`config.mk`:
```
export PLATFORM = asap7
export DESIGN_NAME = vote_argmax
export DESIGN_NICKNAME = d
export VERILOG_FILES = /design/src/rtl/cnn_pkg.sv /design/src/rtl/vote_cmp.sv /design/src/rtl/vote_argmax.sv
export SDC_FILE = /design/constraint.sdc
export NUM_CORES = 1
export LEC_CHECK = 0
export BUFFER_PORTS_ARGS = -buffer_cell BUFx2_ASAP7_75t_R
export CAP_MARGIN = 30
export CELL_PAD_IN_SITES_DETAIL_PLACEMENT = 0
export CELL_PAD_IN_SITES_GLOBAL_PLACEMENT = 1
export CORE_AREA = 1 1 14.3 14.5
export CORNER = TC
export DETAILED_ROUTE_END_ITERATION = 16
export DIE_AREA = 0 0 15.3 15.5
export GPL_ROUTABILITY_DRIVEN = 0
export PLACE_DENSITY = 0.82
export SLEW_MARGIN = 20
export SYNTH_ARGS = -nofsm -noshare
export SYNTH_HDL_FRONTEND = slang
export SYNTH_SLANG_ARGS = --single-unit
```
`constraint.sdc`:
```
# times in ps, capacitances in fF
create_clock -name clock -period 1145 [get_ports clock]
set_input_delay 171.75 -clock clock [delete_from_list [all_inputs] [get_ports clock]]
set_output_delay 171.75 -clock clock [all_outputs]
set_load 0.5 [all_outputs]
```
`src/rtl/cnn_pkg.sv`:
```
// Shared constants and types for the classifier decision stages.
// Holds the class/vote sizing, the vote vector type and the argmax FSM state encoding.
package cnn_pkg;

  localparam int NUM_CLASSES = 11;
  localparam int COUNT_W     = 8;
  localparam int IDX_W       = $clog2(NUM_CLASSES);

  typedef logic [COUNT_W-1:0] vote_t;
  typedef vote_t              vote_vec_t [NUM_CLASSES];
  typedef logic [IDX_W-1:0]   idx_t;

  typedef enum logic [1:0] {
    IDLE = 2'd0,
    SCAN = 2'd1,
    DONE = 2'd2
  } vote_state_t;

endpackage

```
`src/rtl/vote_cmp.sv`:
```
// One argmax step: folds a candidate (index, count) into the running best.
// Runner-up tracking ports exist only when VOTE_MARGIN_EN is defined.
module vote_cmp
  import cnn_pkg::*;
(
  input  idx_t  best_idx,
  input  vote_t best_cnt,
`ifdef VOTE_MARGIN_EN
  input  vote_t runner_cnt,
`endif
  input  idx_t  cand_idx,
  input  vote_t cand_cnt,
  output idx_t  new_idx,
  output vote_t new_cnt
`ifdef VOTE_MARGIN_EN
  ,
  output vote_t new_runner
`endif
);

  logic take;

  always_comb begin
    // Strictly greater only: equal counts keep the earlier (lower) index.
    take    = (cand_cnt > best_cnt);
    new_idx = take ? cand_idx : best_idx;
    new_cnt = take ? cand_cnt : best_cnt;
`ifdef VOTE_MARGIN_EN
    if (take) begin
      new_runner = best_cnt;
    end else if (cand_cnt > runner_cnt) begin
      new_runner = cand_cnt;
    end else begin
      new_runner = runner_cnt;
    end
`endif
  end

endmodule

```
`src/rtl/vote_argmax.sv`:
```
// Sequential argmax over the snapshotted class vote counts, one class per clock.
// Optional runner-up margin output is built when VOTE_MARGIN_EN is defined.
module vote_argmax
  import cnn_pkg::*;
(
  input  logic        clock,
  input  logic        reset,
  input  logic        go,
  input  vote_vec_t   pred_in,
  output logic        busy,
  output logic        done,
  output idx_t        class_idx,
  output vote_t       class_count,
  output logic        no_vote,
  output vote_t       margin,
  output vote_state_t state_dbg
);

  // Handshake: go is a request sampled only while IDLE (ignored otherwise, never queued);
  // busy is high for the whole scan and done pulses for one cycle when the result
  // outputs take their new values, which then hold until the next done or reset.

  vote_state_t state, state_nxt;
  vote_vec_t   snap;
  idx_t        scan_idx;
  idx_t        best_idx;
  vote_t       best_cnt;
  idx_t        step_idx;
  vote_t       step_cnt;
  logic        last_step;

`ifdef VOTE_MARGIN_EN
  vote_t runner_cnt;
  vote_t step_runner;
`endif

  assign last_step = (scan_idx == idx_t'(NUM_CLASSES - 1));
  assign busy      = (state == SCAN);
  assign done      = (state == DONE);
  assign state_dbg = state;

  vote_cmp u_cmp (
    .best_idx   (best_idx),
    .best_cnt   (best_cnt),
`ifdef VOTE_MARGIN_EN
    .runner_cnt (runner_cnt),
`endif
    .cand_idx   (scan_idx),
    .cand_cnt   (snap[scan_idx]),
    .new_idx    (step_idx),
    .new_cnt    (step_cnt)
`ifdef VOTE_MARGIN_EN
    ,
    .new_runner (step_runner)
`endif
  );

  always_comb begin
    state_nxt = state;
    case (state)
      IDLE:    if (go) state_nxt = SCAN;
      SCAN:    if (last_step) state_nxt = DONE;
      DONE:    state_nxt = IDLE;
      default: state_nxt = IDLE;
    endcase
  end

  always_ff @(posedge clock) begin
    if (reset) begin
      state       <= IDLE;
      scan_idx    <= '0;
      best_idx    <= '0;
      best_cnt    <= '0;
      class_idx   <= '0;
      class_count <= '0;
      no_vote     <= 1'b1;
`ifdef VOTE_MARGIN_EN
      runner_cnt  <= '0;
      margin      <= '0;
`endif
    end else begin
      state <= state_nxt;
      case (state)
        IDLE: begin
          if (go) begin
            // Class 0 seeds the best, so the scan starts at index 1.
            snap       <= pred_in;
            best_idx   <= '0;
            best_cnt   <= pred_in[0];
            scan_idx   <= idx_t'(1);
`ifdef VOTE_MARGIN_EN
            runner_cnt <= '0;
`endif
          end
        end
        SCAN: begin
          best_idx   <= step_idx;
          best_cnt   <= step_cnt;
          scan_idx   <= scan_idx + idx_t'(1);
`ifdef VOTE_MARGIN_EN
          runner_cnt <= step_runner;
`endif
          if (last_step) begin
            class_idx   <= step_idx;
            class_count <= step_cnt;
            no_vote     <= (step_cnt == '0);
`ifdef VOTE_MARGIN_EN
            margin      <= step_cnt - step_runner;
`endif
          end
        end
        default: ;
      endcase
    end
  end

`ifndef VOTE_MARGIN_EN
  assign margin = '0;
`endif

endmodule

```
== Word-level counts from Yosys, hierarchy flattened ==
Cells that the tools add are included.

* Output and inout bits: 25
* Bits in registers: 119
* Input port bits: 91
* Logic and storage cells: 49

* Muxes and demuxes: 14
* Bitwise operators: 2
* Equal/unequal tests: 5
* Reductions and logical operators: 7
* $add $sub $neg: 1
* $lt $le $gt $ge: 2

{| class="wikitable"
|+ Operators with widths
! kind !! number
|-
| $bmux 8 s4 || 1
|-
| $mux 8 || 4
|-
| $pmux 4 s2 || 2
|-
| $pmux 8 s2 || 1
|-
| $mux 4 || 3
|-
| $gt 8x8->1 || 1
|-
| $logic_not 8->1 || 1
|-
| $reduce_and 2->1 || 3
|-
| $ge 5x5->1 const B || 1
|-
| $not 4->5 || 1
|-
| $add 4x1->4 const B || 1
|-
| $eq 4x4->1 const B || 1
|-
| $mux 2 || 2
|-
| $pmux 2 s2 || 1
|-
| $reduce_and 3->1 || 1
|-
| $eq 2x1->1 const B || 1
|-
| $eq 2x2->1 const B || 1
|-
| $logic_not 2->1 || 1
|-
| $ne 2x1->1 const B || 1
|-
| $ne 2x2->1 const B || 1
|-
| $reduce_bool 2->1 || 1
|-
| $not 1->1 || 1
|}

== Longest topological paths before layout ==
Gate-level depths: netlist (run 1).

* Depth after elaboration: 7
* Mapped depth: 13

== Modules after synthesis ==
Synthesis (run 1) repeated with hierarchy kept, for this count alone.

* Cells, all modules: 660
* Area, all modules: 86.022 sq um

{| class="wikitable"
|+ By module, submodules not included
! module !! cells an instance !! sequential area each (sq um) !! area each (sq um) !! instances
|-
| vote_argmax || 602 || 34.700 || 79.388 || 1
|-
| vote_cmp || 58 || 0.000 || 6.634 || 1
|}

== Least setup slack after synthesis (run 1) ==
Ideal clock, no wire load.

* Path type: register -> register
* Start: register scan_idx[3]
* End: register best_cnt[0]
* Slack: 721.6 ps
* Clock period less this slack: 423.4 ps
* Library setup time: 20.5 ps
* Path buffers: 1
* Cell stages (with the launch flop): 12
* Arrival time: 402.9 ps
* Data required time: 1124.5 ps
* Cell sequence: DFFHQNx1 -> INVx1 -> NAND2x1 -> OA22x2 -> OA21x2 -> XNOR2x2 -> OR4x1 -> NOR3x1 -> NOR2x1 -> BUFx3 -> OA211x2 -> OAI22x1

* Cells in the longest elaborated chain, start to end: 7

{| class="wikitable"
|+ RTL lines
! element !! RTL line !! RTL
|-
| start, declared || vote_argmax.sv:25 || <nowiki>idx_t scan_idx;</nowiki>
|-
| start signal, assigned || vote_argmax.sv:90 || <nowiki>scan_idx <= idx_t'(1);</nowiki>
|-
| start signal, assigned || vote_argmax.sv:99 || <nowiki>scan_idx <= scan_idx + idx_t'(1);</nowiki>
|-
| $not 4->5 (implied by the code) * || vote_argmax.sv:49 || <nowiki>.cand_cnt (snap[scan_idx]),</nowiki>
|-
| $bmux 8 s4 * || vote_argmax.sv:49 ||
|-
| $mux 8 (implied by the code) * (2 in series) || vote_argmax.sv:49 ||
|-
| $gt 8x8->1 || vote_cmp.sv:25 || <nowiki>take = (cand_cnt > best_cnt);</nowiki>
|-
| $mux 8 * || vote_cmp.sv:27 || <nowiki>new_cnt = take ? cand_cnt : best_cnt;</nowiki>
|-
| $pmux 8 s2 * || vote_argmax.sv:83 || <nowiki>case (state)</nowiki>
|-
| end signal, assigned || vote_argmax.sv:89 || <nowiki>best_cnt <= pred_in[0];</nowiki>
|-
| end signal, assigned || vote_argmax.sv:98 || <nowiki>best_cnt <= step_cnt;</nowiki>
|-
| end, declared || vote_argmax.sv:27 || <nowiki>vote_t best_cnt;</nowiki>
|}

Every way passes the cells marked *; elsewhere a longest branch is shown, timed or not. The select of a mux whose other input is x is not followed.
A chain may end at the register's enable or synchronous reset.

== Final worst setup path (run 1) ==
* Start: register scan_idx[1]
* End: register class_idx[0]

* Cells in the longest elaborated chain, start to end: 6

{| class="wikitable"
|+ RTL lines
! element !! RTL line !! RTL
|-
| $not 4->5 (implied by the code) || vote_argmax.sv:49 ||
|-
| $bmux 8 s4 || vote_argmax.sv:49 ||
|-
| $mux 8 (implied by the code) (2 in series) || vote_argmax.sv:49 ||
|-
| $gt 8x8->1 || vote_cmp.sv:25 ||
|-
| $mux 4 || vote_cmp.sv:26 || <nowiki>new_idx = take ? cand_idx : best_idx;</nowiki>
|-
| end signal, assigned || vote_argmax.sv:104 || <nowiki>class_idx <= step_idx;</nowiki>
|-
| end, declared || vote_argmax.sv:12 || <nowiki>output idx_t class_idx,</nowiki>
|}

Several ways; a longest one is shown, not always the timed one. The select of a mux whose other input is x is not followed.

==> flow_metrics.py, run 1 <==
metrics = {
    "min_path": {
        "worstHoldPathType": "flip-flop to flip-flop",
        "hold_depth": 1,
    },
    "sta": {
        "rsz0062_at_grt": "no",
        "setup_tns_ps": 0,
        "timing.fmax_ghz": 1.750,
        "min_period_over_period_pct": 49.92,
        "finalWorstSetupSlack_ps": 573.4,
        "post-route-min-period_ps": 571.6,
        "skew_ps": 5.299,
        "worst_pin_slew_ps": 199.3,
        "setup_viol": 0,
        "hold_viol_final": 0,
        "finalMaxSlewViolations": 0,
        "slew_headroom_pct": 37.73,
    },
    "layout": {
        "fin_nets": 814,
        "final_common_cell": "AO21x1",
        "layout_common_cells": "135 x AO21x1, 118 x DFFHQNx1, 108 x BUFx2",
        "final_layout_size_suffix_gt1_share_pct": 34.42,
        "final_area_sq_um": 96.56,
        "stdcell_count": 833,
        "area_growth_pct": 15.68,
        "n_fill_cell": 927,
        "n_antenna_cell": 0,
        "fin_util_pct": 55.17,
    },
    "floorplan": {
        "dieArea_sq_um": 237.2,
        "rows": 49,
        "dieWidth_um": 15.30,
        "core_sq_um": 175.0,
        "die_y_um": 15.50,
        "start_util_pct": 47.69,
        "num_io_pins": 116,
    },
    "critical_path": {
        "cp-start-kind": "flip-flop",
        "path_cells": "AND2x2, NAND2x1, OAI22x1, AOI21x1, XNOR2x2, OR4x1, NOR3x1, NOR2x1, OA211x2, AOI211x1",
        "cp.arrival_ps": 636,
        "crit_type": "flip-flop to flip-flop",
        "cpPeakStageDelay_ps": 97,
        "required_ps": 1209,
        "worstPathMaxFanout": 20,
        "cp_slowest_cell": "DFFHQNx1",
        "rr_worst_depth": 10,
        "end_kind": "flip-flop",
    },
    "drt": {
        "drt_iter0_drc": 167,
        "remaining_drc_errors": 0,
        "routed_wl_mm": 1.638,
        "drt-m2-wl_um": 669,
        "route.m4.wl_um": 145,
        "final_antenna_net_count": 0,
        "num_vias": 5702,
        "wl_per_cell_um": 1.966,
        "wl_m3_um": 742,
        "drt-vias-per-instance": 6.845,
        "first_pass_iters": 4,
    },
    "pwr": {
        "p_per_area_mw_per_mm2": 4317,
        "p_leak_nw": 80.93,
        "irDropWorstVdd_mv": 1.619,
    },
    "global_routing": {
        "grt_pass1_wl_mm": 2.602,
        "grt.total_usage_pct": 8.570,
        "grt_pass1_vias": 5520,
        "gr-total-overflow": 0,
        "grt_max_degree": 146,
    },
    "logic_synthesis": {
        "synth_area_leaders": "DFFHQNx1 42%, AO21x1 14%, NOR2x1 9.1%",
        "yosys_warnings": 1,
        "yosys_register_bits": 119,
        "yosys.area_share.simple_pct": 19.09,
        "synth_compound_area_share_pct": 29.87,
        "netlist.area_leader.share_pct": 41.57,
        "synth_seq_area_share_pct": 41.57,
        "synth_cells": 638,
        "syn_area_sq_um": 83.47,
        "synthXorXnorAreaFrac_pct": 1.555,
        "yosys.area.top_type": "DFFHQNx1",
        "synth_ff_type": "DFFHQNx1",
        "synth_comb_area_leader": "compound AO/OA/AOI/OAI gates",
        "async_reset_ff_share_pct": 0,
        "synthAdderAreaFrac_pct": 0.3144,
        "ys_types": 37,
        "syn_area_per_cell_sq_um": 0.1308,
    },
    "clock_tree": {
        "cts_tree": "done",
        "cts.clk_slew.worst_paths_ps": 14,
        "h-tree-depth": 4,
        "cts_resized": 0,
        "clk_latency_ps": 83,
        "cts_hold_buf": 0,
        "cts_root_buf": "BUFx4",
        "cts_max_path_buffers": 2,
        "cts_setup_buffers": 0,
        "clock-sinks": 119,
        "cts_buffers": 17,
    },
    "placement": {
        "io_buffers": 107,
        "dpl.hpwl_mm": 1.222,
        "post-place-ws_ps": 583.6,
        "dpl.cell_count": 801,
        "dpl_cell_area_sq_um": 90.54,
    },
    "flow_run": {
        "maxCapViolCount": 0,
    },
    "outcome": {
        "status": "completed",
    },
}
layout make-up:
cell class                 count  area (sq um)  area share (%)
sequential                   119         34.72           35.95
tap                           98         2.858           2.959
clock inverter                 3        0.2187          0.2265
clock buffer                  28         5.365           5.556
tie                            8        0.3499          0.3624
inverter                      47         2.100           2.174
multi-input combinational    420         42.43           43.94
timing repair buffer         110         8.529           8.833
cells in the mapped netlist, types with 4 or more instances:
cell type	n
XNOR2x2	6
OAI22x1	17
AND3x1	5
OR2x2	5
AOI211x1	11
BUFx2	38
OA211x2	27
BUFx3	8
NOR2x1	87
AND2x2	44
DFFHQNx1	119
AO221x1	5
BUFx6f	5
INVx1	45
AO21x1	135
OA21x2	14
OA22x2	4
NAND2x1	14
AOI221x1	4
OR3x1	17
path summary, 6_finish.rpt:
path | from | end | slack, ps
min | best_idx[1] | best_idx[1] | 54
max | scan_idx[1] | class_idx[0] | 573
max reg2reg | scan_idx[1] | class_idx[0] | 573
min reg2reg | best_idx[1] | best_idx[1] | 54
layer usage:
metal  up-vias  track usage (%)  share of wire [%]
M4          79            3.717                8.9
M3         285            15.44                 45
M6           0                0                  0
M5           0            3.573                4.9
M1        2346                -                  -
M7           -                0                  0
M2        2992            19.61                 41
state kept, by name, summed over array words and instances, names as in the netlist:
name	flops
class_count	8
best_idx	4
no_vote	1
state_dbg	2
best_cnt	8
class_idx	4
scan_idx	4
snap	88
stage by stage:
stage	total power [W]	hold slack, ps
4_1_cts	0.0004180	53.40
5_1_grt	0.0004286	55.63
6_report	0.0004168	54.04
3_3_place_gp	0.0002729	53.03
2_1_floorplan	0.0002635	50.10
3_5_place_dp	0.0002735	53.04
logic make-up after synthesis:
| family | after synthesis |
|---|---|
| buf+inv | 98 |
| fa+ha+maj | 2 |
| flops | 119 |
| other cells | 1 |
| simple gates | 180 |
| xor+xnor | 8 |
| compound gates | 230 |
where the power goes:
part / switching (W) / internal (W) / leakage [nW]
Sequential: 0.0000162 / 0.000156 / 27.1
Combinational: 0.0000440 / 0.0000550 / 45.7
Clock: 0.0000501 / 0.0000959 / 8.13
worst max-delay path, delay by kind of cell, from the launching register on:
kind / cells / cell delay (ps)
AOI/OAI and AO/OA: 4 / 135
xor gates and xnor gates: 1 / 42
DFF: 1 / 97
and+or+nand+nor: 5 / 268
Power figures use the tool's default switching activity.
==> run 2: changes to the inputs <==
--- a/config.mk
+++ b/config.mk
@@ -5,16 +5,17 @@
 export SDC_FILE = /design/constraint.sdc
 export NUM_CORES = 1
 export LEC_CHECK = 0
+export ABC_AREA = 1
 export BUFFER_PORTS_ARGS = -buffer_cell BUFx2_ASAP7_75t_R
 export CAP_MARGIN = 30
 export CELL_PAD_IN_SITES_DETAIL_PLACEMENT = 0
 export CELL_PAD_IN_SITES_GLOBAL_PLACEMENT = 1
-export CORE_AREA = 1 1 14.3 14.5
+export CORE_AREA = 1 1 16.4 16.6
 export CORNER = TC
 export DETAILED_ROUTE_END_ITERATION = 16
-export DIE_AREA = 0 0 15.3 15.5
+export DIE_AREA = 0 0 17.4 17.6
 export GPL_ROUTABILITY_DRIVEN = 0
-export PLACE_DENSITY = 0.82
+export PLACE_DENSITY = 0.74
 export SLEW_MARGIN = 20
 export SYNTH_ARGS = -nofsm -noshare
 export SYNTH_HDL_FRONTEND = slang
==> constraint.sdc (replaced) <==
# times in ps, capacitances in fF
create_clock -name clock -period 490 [get_ports clock]
set_input_delay 73.5 -clock clock [delete_from_list [all_inputs] [get_ports clock]]
set_output_delay 73.5 -clock clock [all_outputs]
set_load 0.5 [all_outputs]
==> flow_metrics.py, run 2 <==
metrics = {
    "outcome": {
        "status": "completed",
    },
    "layout": {
        "largest_reg_flops": 88,
        "area_growth_pct": 14.56,
        "final_layout_size_suffix_gt1_share_pct": 24.83,
        "stdcell_count": 1000,
        "regMostFlops": "snap",
        "layout_common_cells": "118 x AO21x1, 118 x DFFHQNx1, 107 x BUFx2",
        "n_antenna_cell": 0,
        "reg_top3": "snap x88, best_cnt x8, class_count x8",
        "fin_nets": 964,
    },
    "critical_path": {
        "crit_family": "simple AND/OR/NAND/NOR gates",
        "required_ps": 553,
        "cp_slowest_cell": "DFFHQNx2",
        "critical_path_buf_inv_count": 3,
        "end_kind": "flip-flop",
        "crit_type": "flip-flop to flip-flop",
        "path_cells": "BUFx6f, BUFx3, NAND2x1, AO21x1, AND3x1, OAI21x1, NOR2x1, NOR2x1, NAND2x1, NOR2x2, NAND2x2, BUFx3, NAND3x1, NAND2x1, NOR2x1, OAI22x1",
        "cp.arrival_ps": 530,
        "cp-start-kind": "flip-flop",
        "worstPathMaxFanout": 19,
        "cpPeakStageDelay_ps": 81,
    },
    "sta": {
        "setup_tns_ps": 0,
        "post-route-min-period_ps": 466.7,
        "setup_viol": 0,
        "min_period_over_period_pct": 95.25,
        "finalMaxSlewViolations": 0,
        "timing.fmax_ghz": 2.143,
        "worst_pin_slew_ps": 270.8,
        "slew_headroom_pct": 15.37,
        "hold_viol_final": 0,
        "skew_ps": 5.506,
        "rsz0062_at_grt": "no",
    },
    "logic_synthesis": {
        "synth_area_leaders": "DFFHQNx1 36%, AO21x1 11%, NOR2x1 8.2%",
        "async_reset_ff_share_pct": 0,
        "synth_ff_type": "DFFHQNx1",
        "netlist.area_leader.share_pct": 36.32,
        "yosys_register_bits": 119,
        "synth.most_common_cell": "DFFHQNx1",
        "syn_area_per_cell_sq_um": 0.1234,
        "syn_area_sq_um": 95.54,
        "synth_seq_area_share_pct": 36.32,
        "ys_types": 33,
        "yosys_warnings": 1,
        "synth_common_cells": "119 x DFFHQNx1, 118 x AO21x1, 95 x INVx1",
        "synth_cells": 774,
        "yosys.area.top_type": "DFFHQNx1",
    },
    "pwr": {
        "irDropWorstVdd_mv": 2.971,
        "p_int_w": 0.0007170,
        "p_clk_share_pct": 32.6,
        "p_per_area_mw_per_mm2": 9886,
        "swShare_pct": 33.72,
        "power_frac_seq_pct": 36.8,
        "p_switching_w": 0.0003649,
        "power_frac_comb_pct": 30.6,
        "p_leak_nw": 93.29,
    },
    "clock_tree": {
        "cts_root_buf": "BUFx4",
        "cts_tree": "done",
        "h-tree-depth": 4,
        "cts_resized": 0,
        "clk_latency_ps": 85,
        "clock-sinks": 119,
        "cts_max_path_buffers": 2,
        "cts.clk_slew.worst_paths_ps": 15,
        "cts_buffers": 17,
    },
    "floorplan": {
        "dieWidth_um": 17.40,
        "core_sq_um": 236.0,
        "rows": 57,
        "dieArea_sq_um": 306.2,
        "die_y_um": 17.60,
        "start_util_pct": 40.48,
        "num_io_pins": 116,
    },
    "global_routing": {
        "grt_max_degree": 82,
        "grt_pass1_wl_mm": 3.243,
        "grt.total_usage_pct": 8.567,
        "gr-total-overflow": 0,
        "grt_pass1_vias": 6294,
    },
    "min_path": {
        "worstHoldPathType": "input pin to flip-flop",
    },
    "flow_run": {
        "maxCapViolCount": 0,
    },
    "placement": {
        "dpl.cell_count": 967,
        "io_buffers": 107,
        "dpl.hpwl_mm": 1.627,
    },
    "drt": {
        "routed_wl_mm": 2.102,
        "drt_iter0_drc": 127,
        "num_vias": 6557,
        "drt-vias-per-instance": 6.557,
        "remaining_drc_errors": 0,
        "wl_per_cell_um": 2.102,
        "final_antenna_net_count": 0,
        "first_pass_iters": 4,
    },
}
-- run 2: worst paths after layout --
kind | slack [ps] | cells after the start | to | from
max | 23 | 16 | best_cnt[2] | scan_idx[0]
min | 9 | 2 | snap[76] | pred_in[76]
max reg2reg | 23 | 16 | best_cnt[2] | scan_idx[0]
min reg2reg | 53 | 1 | best_idx[0] | best_idx[0]
-- run 2: final cells by class --
type                       count  area, sq um
timing repair buffer         127        9.725
inverter                     100        4.564
fill                        1291        126.6
tap                          114        3.324
tie                            8       0.3499
clock buffer                  22        4.768
multi-input combinational    500        51.06
clock inverter                10       0.9477
sequential                   119        34.72
-- run 2: worst reg2reg max path, delay by kind of cell (launching register included) --
family	cells	stage delay (ps)
simple gates	10	198
buf+inv	3	104
flops	1	81
compound gates	3	64
-- run 2: per-stage QoR --
step / power [W] / util, % / setup WS (ps) / instance area (sq um) / hold WS (ps)
5_1_grt: 0.001115 / 46.37 / 3.463 / 109.5 / 3.559
2_1_floorplan: 0.0006968 / - / 62.95 / 95.85 / 51.44
3_5_place_dp: 0.0007350 / 43.92 / 18.35 / 103.6 / 53.03
3_3_place_gp: 0.0007346 / 43.92 / 23.32 / 103.6 / 53.46
6_report: 0.001082 / 46.37 / 23.26 / 109.5 / 8.889
4_1_cts: 0.001083 / 46.34 / 14.72 / 109.4 / 6.389
-- run 2: logic make-up after synthesis --
family	share of synthesized area, %
other	0.04578
AND/OR/NAND/NOR	23.87
XOR/XNOR	1.908
flip-flops	36.32
AO/OA/AOI/OAI	27.67
buffers and inverters	10.19
-- run 2: power by group through the flow --
stage / Sequential [W] / Clock (W) / Combinational (W)
2_1_floorplan: 0.000400 / 0 / 0.000297
3_3_place_gp: 0.000407 / 0 / 0.000328
3_5_place_dp: 0.000407 / 0 / 0.000328
4_1_cts: 0.000398 / 0.000356 / 0.000329
5_1_grt: 0.000400 / 0.000366 / 0.000349
6_report: 0.000398 / 0.000353 / 0.000331
-- run 2: per-layer routing --
| metal | track usage, % | up-vias | routed length, um |
|---|---|---|---|
| M1 | - | 2713 | - |
| M2 | 20.00 | 3450 | 898 |
| M3 | 16.24 | 316 | 968 |
| M4 | 3.196 | 78 | 163 |
| M5 | 2.542 | 0 | 71 |
| M6 | 0 | 0 | 0 |
| M7 | 0 | - | 0 |
-- run 2: timing repair --
action | in CTS | in global routing
setup buffers | 0 | 1
setup endpoints to repair | 0 | 4
hold buffers | 0 | 0
hold endpoints to repair | 0 | 0
==> run 3: changes to the inputs <==
--- a/config.mk
+++ b/config.mk
@@ -10,13 +10,15 @@
 export CAP_MARGIN = 30
 export CELL_PAD_IN_SITES_DETAIL_PLACEMENT = 0
 export CELL_PAD_IN_SITES_GLOBAL_PLACEMENT = 1
-export CORE_AREA = 1 1 16.4 16.6
+export CORE_AREA = 1 1 16.1 16.3
 export CORNER = TC
 export DETAILED_ROUTE_END_ITERATION = 16
-export DIE_AREA = 0 0 17.4 17.6
+export DIE_AREA = 0 0 17.1 17.3
 export GPL_ROUTABILITY_DRIVEN = 0
 export PLACE_DENSITY = 0.74
 export SLEW_MARGIN = 20
 export SYNTH_ARGS = -nofsm -noshare
 export SYNTH_HDL_FRONTEND = slang
+export SYNTH_HIERARCHICAL = 1
+export SYNTH_MINIMUM_KEEP_SIZE = 0
 export SYNTH_SLANG_ARGS = --single-unit
==> flow_metrics.py, run 3 <==
metrics = {
    "critical_path": {
        "required_ps": 558,
        "cp.arrival_ps": 543,
        "end_kind": "flip-flop",
        "r2r_slack_ps": 15,
        "worstReg2RegEnd": "no_vote",
        "cpPeakStageDelay_ps": 76,
        "r2r-start": "scan_idx[0]",
        "critPathLaunch": "scan_idx[0]",
        "crit_type": "flip-flop to flip-flop",
        "cp_slowest_cell": "DFFHQNx2",
        "cp-start-kind": "flip-flop",
        "crit_family": "simple AND/OR/NAND/NOR gates",
        "critical_path_buf_inv_count": 3,
        "path_cells": "BUFx4f, AND2x2, AOI211x1, OAI21x1, OAI21x1, XNOR2x2, AND2x4, NAND2x2, INVx4, NAND2x2, INVx8, OAI21x1, NAND2x2, OR4x1, OR2x2, OAI21x1",
        "worstPathMaxFanout": 16,
        "path_common_cell": "OAI21x1",
        "rr_worst_depth": 16,
    },
    "floorplan": {
        "dieArea_sq_um": 295.8,
        "core_sq_um": 227.8,
        "start_util_pct": 40.18,
        "die_y_um": 17.30,
        "rows": 56,
        "dieWidth_um": 17.10,
        "num_io_pins": 116,
    },
    "sta": {
        "hold_viol_final": 0,
        "finalMaxSlewViolations": 0,
        "hold_slack_ps": 10.29,
        "slew_headroom_pct": 56.64,
        "finalWorstSetupSlack_ps": 15.39,
        "timing.fmax_ghz": 2.107,
        "post-route-min-period_ps": 474.6,
        "rsz0062_at_grt": "no",
        "setup_viol": 0,
        "skew_ps": 5.534,
        "setup_tns_ps": 0,
        "worst_pin_slew_ps": 138.7,
        "min_period_over_period_pct": 96.86,
    },
    "global_routing": {
        "grt_pass1_vias": 6004,
        "use_m3_pct": 15.31,
        "grt.total_usage_pct": 7.944,
        "grt-busiest-layer": "M2",
        "grt_use_m2_pct": 18.20,
        "gr-total-overflow": 0,
        "grtUsagem4_pct": 2.526,
        "grt_pass1_wl_mm": 3.005,
        "grt_max_degree": 75,
    },
    "layout": {
        "final_common_cell": "NOR2x1",
        "fin_nets": 923,
        "layout_common_cells": "124 x NOR2x1, 117 x DFFHQNx1, 114 x AO21x1",
        "fin_util_pct": 47.09,
        "area_growth_pct": 17.21,
        "final_layout_size_suffix_gt1_share_pct": 27.10,
        "regMostFlops": "snap",
        "n_antenna_cell": 0,
        "reg_top3": "snap x88, best_cnt x8, class_count x8",
        "largest_reg_flops": 88,
        "stdcell_count": 957,
    },
    "clock_tree": {
        "cts_tree": "done",
        "clk_latency_ps": 84,
        "clock-sinks": 119,
        "cts_root_buf": "BUFx4",
        "cts_hold_buf": 0,
        "cts_max_path_buffers": 2,
        "cts.clk_slew.worst_paths_ps": 16,
        "h-tree-depth": 4,
        "cts_buffers": 17,
    },
    "logic_synthesis": {
        "synthXorXnorAreaFrac_pct": 1.593,
        "synth.most_common_cell": "NOR2x1",
        "yosys_warnings": 33,
        "syn_area_sq_um": 91.52,
        "synth_area_leaders": "DFFHQNx1 38%, NOR2x1 12%, AO21x1 11%",
        "synth_compound_area_share_pct": 28.29,
        "synth_seq_area_share_pct": 37.92,
        "synth_comb_area_leader": "compound AO/OA/AOI/OAI gates",
        "yosys.area.top_type": "DFFHQNx1",
        "netlist.area_leader.share_pct": 37.92,
        "synthAdderAreaFrac_pct": 0,
        "synth_cells": 723,
        "yosys.area_share.simple_pct": 22.65,
        "syn_area_per_cell_sq_um": 0.1266,
        "ys_types": 35,
        "async_reset_ff_share_pct": 0,
        "synth_common_cells": "124 x NOR2x1, 119 x DFFHQNx1, 114 x AO21x1",
        "synth_ff_type": "DFFHQNx1",
        "yosys_register_bits": 119,
    },
    "pwr": {
        "power_frac_comb_pct": 29.9,
        "p_per_area_mw_per_mm2": 10290,
        "irDropWorstVdd_mv": 3.389,
        "swShare_pct": 31.52,
        "p_leak_nw": 90.62,
        "p_int_w": 0.0007556,
        "p_switching_w": 0.0003478,
        "p_clk_share_pct": 33.6,
        "power_frac_seq_pct": 36.5,
    },
    "placement": {
        "dpl.cell_count": 918,
        "post-place-ws_ps": -8.951,
        "io_buffers": 107,
        "dpl.hpwl_mm": 1.496,
    },
    "drt": {
        "num_vias": 6196,
        "wl_per_cell_um": 1.997,
        "drt-vias-per-instance": 6.474,
        "first_pass_iters": 4,
        "routed_wl_mm": 1.911,
        "final_antenna_net_count": 0,
        "drt_iter0_drc": 120,
        "remaining_drc_errors": 0,
    },
    "min_path": {
        "hold_depth": 2,
        "hold_start": "pred_in[37]",
        "holdPathEnd": "snap[37]",
        "worstHoldPathType": "input pin to flip-flop",
    },
    "outcome": {
        "status": "completed",
    },
    "flow_run": {
        "maxCapViolCount": 0,
    },
}
run 3: area by class of cell:
| type | instances | area, sq um |
|---|---|---|
| fill | 1183 | 120.5 |
| clock buffer | 26 | 5.599 |
| multi-input combinational | 468 | 48.14 |
| clock inverter | 6 | 0.4957 |
| tap | 112 | 3.266 |
| inverter | 84 | 3.966 |
| timing repair buffer | 134 | 10.72 |
| tie | 8 | 0.3499 |
| sequential | 119 | 34.73 |
run 3: power groups by stage:
stage	logic [W]	registers, W	clock network [W]
3_5_place_dp	0.000320	0.000411	0
3_3_place_gp	0.000316	0.000411	0
2_1_floorplan	0.000280	0.000405	0
4_1_cts	0.000321	0.000403	0.000373
6_report	0.000330	0.000403	0.000370
5_1_grt	0.000346	0.000406	0.000383
run 3: layer usage:
metal	wire, um	up-vias
M7	0	-
M6	0	0
M5	80	0
M4	124	84
M3	893	292
M2	813	3273
M1	-	2547
run 3: worst max-delay path by stage:
stage,end,slack [ps],depth (start not counted)
final,no_vote,15,16
after global routing,no_vote,1,16
after CTS,no_vote,6,16
after detailed placement,no_vote,-9,16
after global placement,no_vote,-3,17
after floorplan,no_vote,3,18
run 3: kinds of logic (layout without fill, tap and decap cells):
| kind of cell | after synthesis | after routing |
|---|---|---|
| simple gates | 217 | 217 |
| buf+inv | 135 | 250 |
| flops | 119 | 119 |
| compound gates | 242 | 242 |
| xor+xnor | 9 | 9 |
| other cells | 1 | 8 |
run 3: through the flow:
stage / instance area, sq um / power, W
floorplan: 91.82 / 0.0006849
global placement: 100.4 / 0.0007276
detailed placement: 100.4 / 0.0007316
CTS: 106.6 / 0.001098
global route: 107.3 / 0.001135
finish: 107.3 / 0.001103
run 3: timing repair:
action                                  in CTS  in global routing
endpoints found under the setup margin       1                  1
gates resized for setup                      1                  4
setup buffers                                0                  7
pin swaps                                    0                  4
